$ cat src/rtl/spi_master_port.sv
// rtl/spi_master_port.sv - 16-bit SPI frame master; optional MISO synchronizer via SPI_MASTER_MISO_SYNC_EN
module spi_master_port #(
    parameter int HALF_PERIOD = 16,
    parameter int CS_SETUP    = 16
) (
    input  logic       clk,
    input  logic       reset,
    input  logic       start,
    input  logic [6:0] addr,
    input  logic       rw,
    input  logic [7:0] wdata,
    output logic       busy,
    output logic       done,
    output logic [7:0] rdata,
    output logic       sclk_pin,
    output logic       cs_pin,
    output logic       mosi_pin,
    input  logic       miso_pin
);

    typedef enum logic [2:0] {
        ST_IDLE,
        ST_SETUP,
        ST_SHIFT,
        ST_HOLD,
        ST_GAP
    } state_t;

    localparam logic [7:0] HALF_LAST  = 8'(HALF_PERIOD - 1);
    localparam logic [7:0] SETUP_LAST = 8'(CS_SETUP - 1);
    localparam logic [4:0] LAST_BIT   = 5'd15;

    state_t      state;
    logic [7:0]  cnt;
    logic [4:0]  bit_cnt;
    logic        high_phase;
    logic [15:0] frame;
    logic [7:0]  rx_shift;
    logic        rw_q;
    logic        miso_s;

`ifdef SPI_MASTER_MISO_SYNC_EN
    logic [1:0] miso_sync;

    // Two-flop synchronizer; its latency is hidden inside the half period
    always_ff @(posedge clk or posedge reset) begin
        if (reset) begin
            miso_sync <= 2'b00;
        end else begin
            miso_sync <= {miso_sync[0], miso_pin};
        end
    end

    assign miso_s = miso_sync[1];
`else
    assign miso_s = miso_pin;
`endif

    // Frame sequencer: every pin and status output is a register
    always_ff @(posedge clk or posedge reset) begin
        if (reset) begin
            state      <= ST_IDLE;
            cnt        <= 8'd0;
            bit_cnt    <= 5'd0;
            high_phase <= 1'b0;
            frame      <= 16'd0;
            rx_shift   <= 8'd0;
            rw_q       <= 1'b0;
            busy       <= 1'b0;
            done       <= 1'b0;
            rdata      <= 8'd0;
            sclk_pin   <= 1'b0;
            cs_pin     <= 1'b1;
            mosi_pin   <= 1'b0;
        end else begin
            done <= 1'b0;
            case (state)
                ST_IDLE: begin
                    if (start) begin
                        // Read frames send zeros in the data byte
                        frame    <= {addr, rw, (rw ? 8'h00 : wdata)};
                        rw_q     <= rw;
                        mosi_pin <= addr[6];
                        cs_pin   <= 1'b0;
                        busy     <= 1'b1;
                        cnt      <= 8'd0;
                        state    <= ST_SETUP;
                    end
                end
                ST_SETUP: begin
                    mosi_pin <= frame[15];
                    if (cnt == SETUP_LAST) begin
                        cnt        <= 8'd0;
                        bit_cnt    <= 5'd0;
                        high_phase <= 1'b0;
                        state      <= ST_SHIFT;
                    end else begin
                        cnt <= cnt + 8'd1;
                    end
                end
                ST_SHIFT: begin
                    if (cnt != HALF_LAST) begin
                        cnt <= cnt + 8'd1;
                    end else if (!high_phase) begin
                        cnt        <= 8'd0;
                        high_phase <= 1'b1;
                        sclk_pin   <= 1'b1;
                    end else begin
                        // Falling edge: capture MISO, then either start the next low phase or finish
                        cnt        <= 8'd0;
                        high_phase <= 1'b0;
                        sclk_pin   <= 1'b0;
                        rx_shift   <= {rx_shift[6:0], miso_s};
                        if (bit_cnt == LAST_BIT) begin
                            state <= ST_HOLD;
                        end else begin
                            bit_cnt  <= bit_cnt + 5'd1;
                            frame    <= {frame[14:0], 1'b0};
                            mosi_pin <= frame[14];
                        end
                    end
                end
                ST_HOLD: begin
                    if (cnt == SETUP_LAST) begin
                        cnt      <= 8'd0;
                        cs_pin   <= 1'b1;
                        mosi_pin <= 1'b0;
                        done     <= 1'b1;
                        if (rw_q) begin
                            rdata <= rx_shift;
                        end
                        state <= ST_GAP;
                    end else begin
                        cnt <= cnt + 8'd1;
                    end
                end
                ST_GAP: begin
                    if (cnt == SETUP_LAST) begin
                        cnt   <= 8'd0;
                        busy  <= 1'b0;
                        state <= ST_IDLE;
                    end else begin
                        cnt <= cnt + 8'd1;
                    end
                end
                default: begin
                    state    <= ST_IDLE;
                    cs_pin   <= 1'b1;
                    sclk_pin <= 1'b0;
                    mosi_pin <= 1'b0;
                    busy     <= 1'b0;
                end
            endcase
        end
    end

endmodule

$ cat config.mk
export PLATFORM = asap7
export DESIGN_NAME = spi_master_port
export DESIGN_NICKNAME = d
export VERILOG_FILES = /design/src/rtl/spi_master_port.sv
export SDC_FILE = /design/constraint.sdc
export NUM_CORES = 1
export LEC_CHECK = 0
export BUFFER_PORTS_ARGS = -buffer_cell BUFx2_ASAP7_75t_R
export CORE_MARGIN = 1.5
export CORE_UTILIZATION = 30
export CORNER = WC
export DETAILED_ROUTE_END_ITERATION = 12
export PLACE_DENSITY = 0.57
export RECOVER_POWER = 50
export SLEW_MARGIN = 15
export SYNTH_ARGS = -nofsm -noshare
export SYNTH_HDL_FRONTEND = slang
export SYNTH_SLANG_ARGS = --single-unit
export TNS_END_PERCENT = 5
$ cat constraint.sdc
# times in ps, capacitances in fF
create_clock -name clk -period 638 [get_ports clk]
set_clock_uncertainty 15 [all_clocks]
set_input_delay 95.7 -clock clk [delete_from_list [all_inputs] [get_ports clk]]
set_output_delay 95.7 -clock clk [all_outputs]
set_load 2 [all_outputs]
==> flow_summary_export.csv, run 1 <==
group,metric,value,unit
finish,final_cells,483,
timing,finalMaxSlewViolations,35,
placed_design,placed_area,51.1,µm²
drt,drt-m2-wl,351,µm
floorplanning,die_width,15.3,µm
placed_design,dp.cells,475,
power,powerDensity,4150,mW/mm²
drt,first_pass_iters,4,
synth,synth_async_sr_flop_share,1.00,
timing,timing.fmax,1820,MHz
global_routing,grtUsagem3,0.0850,
drt,drt_drc_violations_left,0,
finish,synthToLayoutAreaGrowth,15.3,%
timing,finalHoldViolCount,0,
synth,synth_cells,318,
min_path,hp-class,"input pin to register",
cts,post-cts-setup-buffers,0,
global_routing,grtUsagem4,0.0171,
finish,drive_gt1_frac,0.246,
timing,period_minus_slack,550,ps
critical_path,endpoint_kind,"register",
placed_design,port_buffers,32,
drt,ant_nets,0,
floorplanning,die_h,15.3,µm
timing,fin_tns_setup,0,ps
run,maxCapViolCount,0,
synth,ys_types,33,
drt,wl_m3,394,µm
placed_design,globalplace.congestion,0.523,
cts,clk_latency,87,ps
timing,timing.hold.ws,22.3,ps
outcome,outcome,"complete, but fails checks",
global_routing,m2_usage,0.106,
critical_path,critical_path_class,"register to register",
cts,cts_tree,"done",
drt,wl_m4,70,µm
finish,most-common-layout-cells,"55 x DFFASRHQNx1, 55 x TIEHIx1, 39 x BUFx2",
timing,fin_crit_sh,0.862,
drt,avgViaCountPerCell,6.35,
synth,synth-seq-cells,55,
cts,clock-root-buffer,"BUFx4",
drt,wl_per_cell,1.72,µm
timing,setup_viol,0,
global_routing,grt_max_degree,35,
timing,worst_pin_slew,451,ps
global_routing,first_global_vias,2805,
floorplanning,dieArea,233,µm²
power,peakVddDrop,0.00110,V
timing,fin_ws,87.7,ps
finish,postLayoutCoreUtil,0.359,
placed_design,preCtsSetupSlack,92.7,ps
floorplanning,start_util,0.311,
synth,synthFlopType,"DFFASRHQNx1",
cts,postCtsHoldBufs,0,
cts,clock_sinks,55,
critical_path,arrival,591,ps
floorplanning,ioPinCount,33,
power,power_leakage,499,nW
critical_path,worst_ep_required_time,679,ps
placed_design,hpwl,607,µm
cts,htreeDepth,2,
outcome,violations,"slew limit",
floorplanning,core,145,µm²
synth,syn-cell-area,45.1,µm²
drt,drt-total-wl,831,µm
global_routing,grt_pass1_wl,1370,µm
global_routing,grt-ovfl-total,0,
timing,rsz0062_at_grt,"no",
finish,antenna_cells,0,
cts,cts_buffers,5,
synth,syn_avg_cell_area,0.142,µm²
synth,ys_seq_area_frac,0.462,
cts,clockBufferDepth,2,
finish,design_area,52.0,µm²
critical_path,start_kind,"register",
global_routing,grtUsageTotal,0.0450,
synth,yosysWarnings,1,
cts,cts_resized,0,
drt,drt_iter0_drc,117,
finish,num-fill-cells,722,
power,p_total,0.216,mW
finish,nets,414,
drt,vias,3067,
cts,path_clk_slew,45,ps
timing,relSlewSlack,-0.408,
critical_path,crit_fanout,8,
global_routing,grt.busiest_layer,"M2",
floorplanning,fp-row-count,44,
-- final timing paths --
| kind | cells past startpoint | from | to | slack, ps |
|---|---|---|---|---|
| setup / recovery | 5 | cnt[0]$_DFFE_PP0P_ | rdata[4]$_DFFE_PP0P_ | 88 |
| hold / removal | 2 | miso_pin | rx_shift[0]$_DFFE_PP0P_ | 22 |
| setup reg to reg | 5 | cnt[0]$_DFFE_PP0P_ | rdata[4]$_DFFE_PP0P_ | 88 |
| hold reg to reg | 1 | rx_shift[7]$_DFFE_PP0P_ | rdata[7]$_DFFE_PP0P_ | 65 |
| max in group asynchronous | 3 | reset | rw_q$_DFFE_PP0P_ | 275 |
| min in group asynchronous | 2 | reset | rx_shift[0]$_DFFE_PP0P_ | 105 |
-- flip-flops by register name (all words and copies together), names as in the netlist, 3 cells and up --
register and count:
state 3, frame 16, cnt 8, rx_shift 8, rdata 8, bit_cnt 5
-- metal layers --
metal / vias up / part of all wire
M1: 1179 / -
M2: 1707 / 0.42
M3: 162 / 0.47
M4: 19 / 0.084
M5: 0 / 0.018
M6: 0 / 0
M7: - / 0
-- cell usage after synthesis (2+ instances only) --
cell         number  area, µm²
OR5x1             3      0.350
AND3x1           14       1.22
DFFASRHQNx1      55       20.8
AO32x1            3      0.350
AND5x1            2      0.233
OAI21x1           9       1.05
OR4x1             3      0.306
INVx1            37       1.62
AOI211x1          6       1.05
OR5x2             2      0.262
NOR2x1           12       1.05
OA211x2           4      0.467
OR4x2             2      0.233
BUFx2            23       1.68
OA21x2           14       1.43
NAND3x1           2      0.321
AOI21x1          25       2.92
OR3x1            12       1.05
OR2x2             3      0.262
AO21x1           30       2.62
AND4x1            5      0.510
AND2x2           22       1.92
NAND2x1          20       1.75
-- kinds of logic after synthesis --
| kind of cell | after synthesis | synth area share |
|---|---|---|
| other | 1 | 0.000970 |
| DFF | 55 | 0.462 |
| buffers and inverters | 61 | 0.0763 |
| and+or+nand+nor | 103 | 0.214 |
| xor gates and xnor gates | 1 | 0.00356 |
| AOI/OAI and AO/OA | 97 | 0.243 |
-- power by group --
group / internal, mW / switching (mW) / leakage, nW
Sequential: 0.0820 / 0.0151 / 113
Combinational: 0.0360 / 0.0370 / 370
Clock: 0.0200 / 0.0251 / 16.3
Total: 0.138 / 0.0772 / 499
-- worst max-delay path: stages, from the launching register on --
cell and delay, ps:
DFFASRHQNx1 134, OR4x2 95, OR4x2 93, OR5x1 111, AND2x2 50, AOI21x1 18
-- area by class of cell --
class	instances	area, µm²	share of cell area
tap	88	2.57	0.0494
sequential	55	20.8	0.401
multi-input combinational	201	20.8	0.399
clock inverter	1	0.0875	0.00168
inverter	37	1.62	0.0311
tie	55	2.41	0.0463
clock buffer	7	0.860	0.0165
timing repair buffer	39	2.84	0.0547
Power figures use the tool's default switching activity.
==> run 2, diff against run 1 <==
--- a/config.mk
+++ b/config.mk
@@ -5,11 +5,13 @@
 export SDC_FILE = /design/constraint.sdc
 export NUM_CORES = 1
 export LEC_CHECK = 0
+export ABC_AREA = 1
 export BUFFER_PORTS_ARGS = -buffer_cell BUFx2_ASAP7_75t_R
 export CORE_MARGIN = 1.5
 export CORE_UTILIZATION = 30
 export CORNER = WC
 export DETAILED_ROUTE_END_ITERATION = 12
+export GPL_ROUTABILITY_DRIVEN = 0
 export PLACE_DENSITY = 0.57
 export RECOVER_POWER = 50
 export SLEW_MARGIN = 15
==> flow_summary_export.csv, run 2 <==
group,metric,value,unit
finish,largest_reg_flops,16,
synth,yosysWarnings,1,
finish,synthToLayoutAreaGrowth,11.4,%
cts,clk_latency,89,ps
timing,fin_crit_sh,0.829,
run,maxCapViolCount,0,
synth,syn-cell-area,52.5,µm²
power,powerDensity,1780,mW/mm²
finish,nets,464,
finish,antenna_cells,0,
synth,ys_seq_area_frac,0.397,
drt,first_pass_iters,3,
min_path,hp-class,"input pin to register",
floorplanning,die_width,16.2,µm
power,power_frac_comb,0.058,
cts,postCtsHoldBufs,0,
timing,setup_viol,0,
synth,synth.most_common_cell,"DFFASRHQNx1",
cts,post-cts-setup-buffers,0,
finish,multi_input_area,26.1,µm²
drt,drt_drc_violations_left,0,
finish,top_register,"frame",
power,p_seq_frac,0.524,
floorplanning,fp-row-count,48,
synth,syn_avg_cell_area,0.146,µm²
placed_design,hpwl,646,µm
timing,relSlewSlack,0.308,
drt,drt_iter0_drc,53,
finish,ff_latch_area,20.8,µm²
drt,drt-total-wl,850,µm
drt,wl_per_cell,1.57,µm
finish,drive_gt1_frac,0.229,
cts,clock-root-buffer,"BUFx4",
cts,clockBufferDepth,2,
global_routing,grt_pass1_wl,1450,µm
finish,most-common-layout-cells,"55 x DFFASRHQNx1, 55 x TIEHIx1, 47 x INVx1",
finish,num-fill-cells,832,
power,power_frac_clock,0.418,
power,peakVddDrop,0.000698,V
cts,cts_tree,"done",
synth,synthTopCellsByArea,"DFFASRHQNx1 40%, OAI21x1 8.2%, NAND2x2 6.9%",
critical_path,endpoint_kind,"register",
global_routing,grtUsageTotal,0.0415,
synth,ys_types,31,
critical_path,critPathMaxStageDelay,151,ps
floorplanning,die_h,16.2,µm
synth,yosysTopAreaCellShare,0.397,
cts,clock_sinks,55,
placed_design,placed_area,57.4,µm²
drt,avgViaCountPerCell,5.85,
global_routing,grt-ovfl-total,0,
power,swShare,0.296,
critical_path,start_kind,"register",
drt,ant_nets,0,
synth,synth_cells,360,
floorplanning,dieArea,263,µm²
timing,worst_pin_slew,221,ps
timing,period_minus_slack,529,ps
timing,fin_ws,109,ps
global_routing,first_global_vias,3043,
timing,finalHoldViolCount,0,
cts,htreeDepth,2,
power,p_int,0.0726,mW
power,p_switching,0.0308,mW
outcome,outcome,"completed",
synth,synth_area_leader_cell,"DFFASRHQNx1",
timing,rsz0062_at_grt,"no",
cts,cts_buffers,5,
critical_path,worst_ep_required_time,709,ps
critical_path,critical_path_class,"register to register",
synth,synth-seq-cells,55,
cts,path_clk_slew,47,ps
floorplanning,start_util,0.307,
timing,timing.fmax,1890,MHz
floorplanning,ioPinCount,33,
critical_path,arrival,600,ps
finish,design_area,58.5,µm²
timing,fin_tns_setup,0,ps
placed_design,port_buffers,32,
synth,synthTopCellsByCount,"55 x DFFASRHQNx1, 46 x INVx1, 41 x AO21x1",
critical_path,critical_path.slowest_cell,"DFFASRHQNx1",
timing,finalMaxSlewViolations,0,
synth,synthFlopType,"DFFASRHQNx1",
cts,cts_resized,0,
critical_path,crit_top_cell,"NAND2x2",
power,power_leakage,645,nW
drt,vias,3165,
synth,synth_async_sr_flop_share,1.00,
critical_path,crit_chain,"AND2x4, NAND2x2, BUFx2, NOR2x1, AO21x1, NAND3x1, NAND2x2",
critical_path,crit_fanout,25,
floorplanning,core,171,µm²
global_routing,grt_max_degree,33,
placed_design,preCtsSetupSlack,104,ps
[run 2: worst paths after layout]
| check | from | to | slack, ps | cells after the start |
|---|---|---|---|---|
| setup / recovery | state[0]$_DFFE_PP0P_ | frame[15]$_DFFE_PP0P_ | 109 | 7 |
| hold / removal | miso_pin | rx_shift[0]$_DFFE_PP0P_ | 10 | 3 |
| setup reg to reg | state[0]$_DFFE_PP0P_ | frame[15]$_DFFE_PP0P_ | 109 | 7 |
| hold reg to reg | rx_shift[7]$_DFFE_PP0P_ | rdata[7]$_DFFE_PP0P_ | 67 | 1 |
| max in group asynchronous | reset | frame[4]$_DFFE_PP0P_ | 384 | 3 |
| min in group asynchronous | reset | frame[13]$_DFFE_PP0P_ | 38 | 2 |
[run 2: cells by family (layout without fill, tap and decap cells)]
group,after synthesis,in the layout,synth area share
other,1,55,0.000833
XOR/XNOR,2,2,0.00611
AO/OA/AOI/OAI,95,95,0.188
AND/OR/NAND/NOR,138,138,0.302
flip-flops,55,55,0.397
buffers and inverters,69,100,0.106
[run 2: area by class of cell]
class / instances / share of cell area
flip-flops and latches: 55 / 0.357
repair buffers: 42 / 0.0554
inverters: 50 / 0.0384
multi-input cells: 235 / 0.446
well taps: 96 / 0.0479
clock inverters: 2 / 0.00324
clock buffers: 6 / 0.0117
tie cells: 55 / 0.0411
[run 2: power groups by stage]
| stage | Sequential [mW] | Clock, mW | Combinational, mW |
|---|---|---|---|
| after global routing | 0.0545 | 0.0476 | 0.00661 |
| after global placement | 0.0564 | 0 | 0.00606 |
| after CTS | 0.0545 | 0.0446 | 0.00608 |
| after detailed placement | 0.0564 | 0 | 0.00608 |
| after floorplan | 0.0565 | 0 | 0.00378 |
| final | 0.0545 | 0.0435 | 0.00607 |
[run 2: per-layer routing]
layer	up-vias	part of all wire	wire length, µm	GRT usage
M1	1252	-	-	-
M2	1803	0.42	358	0.0950
M3	86	0.49	414	0.0808
M4	24	0.052	44	0.0143
M5	0	0.040	34	0.0125
M6	0	0	0	0
M7	-	0	0	0
[run 2: worst max-delay path: cells and delay by family, from the launching register on]
family,cells,cell delay (ps)
simple gates,5,201
flops,1,151
buf+inv,1,111
compound gates,1,47
[run 2: per-stage QoR]
step / util / std cells / hold slack, ps / total power, mW
5_1_grt: 0.342 / 541 / 3.79 / 0.109
3_3_place_gp: 0.336 / 531 / 66.8 / 0.0625
3_5_place_dp: 0.336 / 531 / 68.9 / 0.0625
6_report: 0.342 / 541 / 10.1 / 0.104
2_1_floorplan: - / 414 / 64.2 / 0.0603
4_1_cts: 0.341 / 539 / 6.94 / 0.105
==> run 3, diff against run 2 <==
--- a/config.mk
+++ b/config.mk
@@ -5,7 +5,7 @@
 export SDC_FILE = /design/constraint.sdc
 export NUM_CORES = 1
 export LEC_CHECK = 0
-export ABC_AREA = 1
+export ABC_AREA = 0
 export BUFFER_PORTS_ARGS = -buffer_cell BUFx2_ASAP7_75t_R
 export CORE_MARGIN = 1.5
 export CORE_UTILIZATION = 30
==> constraint.sdc (replaced) <==
# times in ps, capacitances in fF
create_clock -name clk -period 490 [get_ports clk]
set_clock_uncertainty 15 [all_clocks]
set_input_delay 73.5 -clock clk [delete_from_list [all_inputs] [get_ports clk]]
set_output_delay 73.5 -clock clk [all_outputs]
set_load 2 [all_outputs]
==> flow_summary_export.csv, run 3 (synthesized netlist as in run 1, its figures left out) <==
group,metric,value,unit
placed_design,preCtsSetupSlack,4.99,ps
run,maxCapViolCount,0,
critical_path,start_kind,"register",
finish,nets,441,
drt,ant_nets,0,
power,power_leakage,542,nW
timing,fin_tns_setup,0,ps
timing,relSlewSlack,0.162,
finish,largest_reg_flops,16,
global_routing,grt_max_degree,24,
critical_path,endpoint_kind,"register",
floorplanning,start_util,0.311,
floorplanning,core,145,µm²
timing,timing.hold.ws,17.4,ps
finish,drive_gt1_frac,0.296,
cts,clock-root-buffer,"BUFx4",
critical_path,crit_fanout,8,
placed_design,dp.cells,498,
power,power_frac_comb,0.390,
cts,clockBufferDepth,2,
power,p_total,0.289,mW
cts,htreeDepth,2,
finish,num-fill-cells,714,
placed_design,placed_area,53.0,µm²
global_routing,grt-ovfl-total,0,
finish,synthToLayoutAreaGrowth,20.0,%
cts,cts_buffers,5,
finish,top_register,"frame",
timing,worst_pin_slew,268,ps
power,peakVddDrop,0.00177,V
critical_path,arrival,521,ps
timing,period_minus_slack,479,ps
finish,most-common-layout-cells,"61 x BUFx2, 55 x DFFASRHQNx1, 55 x TIEHIx1",
global_routing,first_global_vias,2906,
min_path,hp-class,"input pin to register",
floorplanning,dieArea,233,µm²
drt,avgViaCountPerCell,6.19,
drt,vias,3157,
floorplanning,die_h,15.3,µm
cts,path_clk_slew,45,ps
floorplanning,die_width,15.3,µm
floorplanning,ioPinCount,33,
power,powerDensity,5340,mW/mm²
placed_design,port_buffers,32,
power,power_frac_clock,0.188,
global_routing,grt_pass1_wl,1410,µm
cts,cts_tree,"done",
finish,antenna_cells,0,
drt,wl_per_cell,1.66,µm
timing,timing.fmax,2090,MHz
cts,clock_sinks,55,
timing,finalHoldViolCount,0,
outcome,outcome,"completed",
timing,finalMaxSlewViolations,0,
power,p_switching,0.103,mW
min_path,hold_start,"wdata[0]",
power,swShare,0.356,
finish,design_area,54.1,µm²
power,p_int,0.186,mW
timing,fin_crit_sh,0.978,
critical_path,critical_path_class,"register to register",
critical_path,rr_startpoint,"cnt[2]$_DFFE_PP0P_",
drt,first_pass_iters,3,
floorplanning,fp-row-count,44,
drt,drt_drc_violations_left,0,
placed_design,hpwl,652,µm
finish,postLayoutCoreUtil,0.373,
global_routing,grtUsageTotal,0.0463,
finish,layout_commonest_cell,"BUFx2",
critical_path,crit_start,"cnt[2]$_DFFE_PP0P_",
timing,fin_ws,10.6,ps
critical_path,worst_ep_required_time,532,ps
timing,setup_viol,0,
drt,wl_m3,384,µm
drt,drt-m2-wl,369,µm
timing,rsz0062_at_grt,"yes",
power,p_seq_frac,0.422,
finish,final_cells,510,
drt,wl_m4,76,µm
cts,clk_latency,86,ps
drt,drt_iter0_drc,115,
drt,drt-total-wl,849,µm
==> run 3: path summary, 6_finish.rpt <==
check,to,slack [ps],cells past startpoint
max in group asynchronous,state[0]$_DFFE_PP0P_,206,4
worst min-delay path,frame[0]$_DFFE_PP0P_,17,3
worst max register to register,rdata[3]$_DFFE_PP0P_,11,5
worst max-delay path,rdata[3]$_DFFE_PP0P_,11,5
min in group asynchronous,rx_shift[1]$_DFFE_PP0P_,59,3
worst min register to register,rdata[7]$_DFFE_PP0P_,66,1
==> run 3: cell type report <==
cell class                      instances  area [µm²]  area share
Sequential cell                        55        20.8       0.385
Multi-Input combinational cell        201        20.8       0.384
Timing Repair Buffer                   66        5.04      0.0932
Tap cell                               88        2.57      0.0474
Tie cell                               55        2.41      0.0445
Inverter                               37        1.62      0.0299
Clock buffer                            7       0.758      0.0140
Clock inverter                          1       0.102     0.00189
==> run 3: metal layers <==
layer  global-route usage  up-vias  part of all wire
M7                      0        -                 0
M3                 0.0859      154              0.45
M2                  0.111     1748              0.43
M1                      -     1233                 -
M4                 0.0200       22             0.090
M5                0.00886        0             0.022
M6                      0        0                 0
==> run 3: worst max-delay path: stages (launching register included) <==
cell and delay, ps:
DFFASRHQNx1 113, OR4x2 78, OR4x2 71, OR5x2 109, AND2x2 45, AOI21x1 18
==> run 3: power by group through the flow <==
stage | clock network, mW | logic (mW) | registers, mW
after global routing | 0.0594 | 0.120 | 0.124
after detailed placement | 0 | 0.110 | 0.125
after CTS | 0.0563 | 0.111 | 0.122
after floorplan | 0 | 0.0914 | 0.124
final | 0.0544 | 0.113 | 0.122
after global placement | 0 | 0.109 | 0.125
==> run 3: timing repair <==
item | CTS | global route
endpoints found under the hold margin | 18 | 0
gates resized for setup | 0 | 1
hold buffers | 2 | 0
setup buffers | 0 | 2
endpoints found under the setup margin | 0 | 17
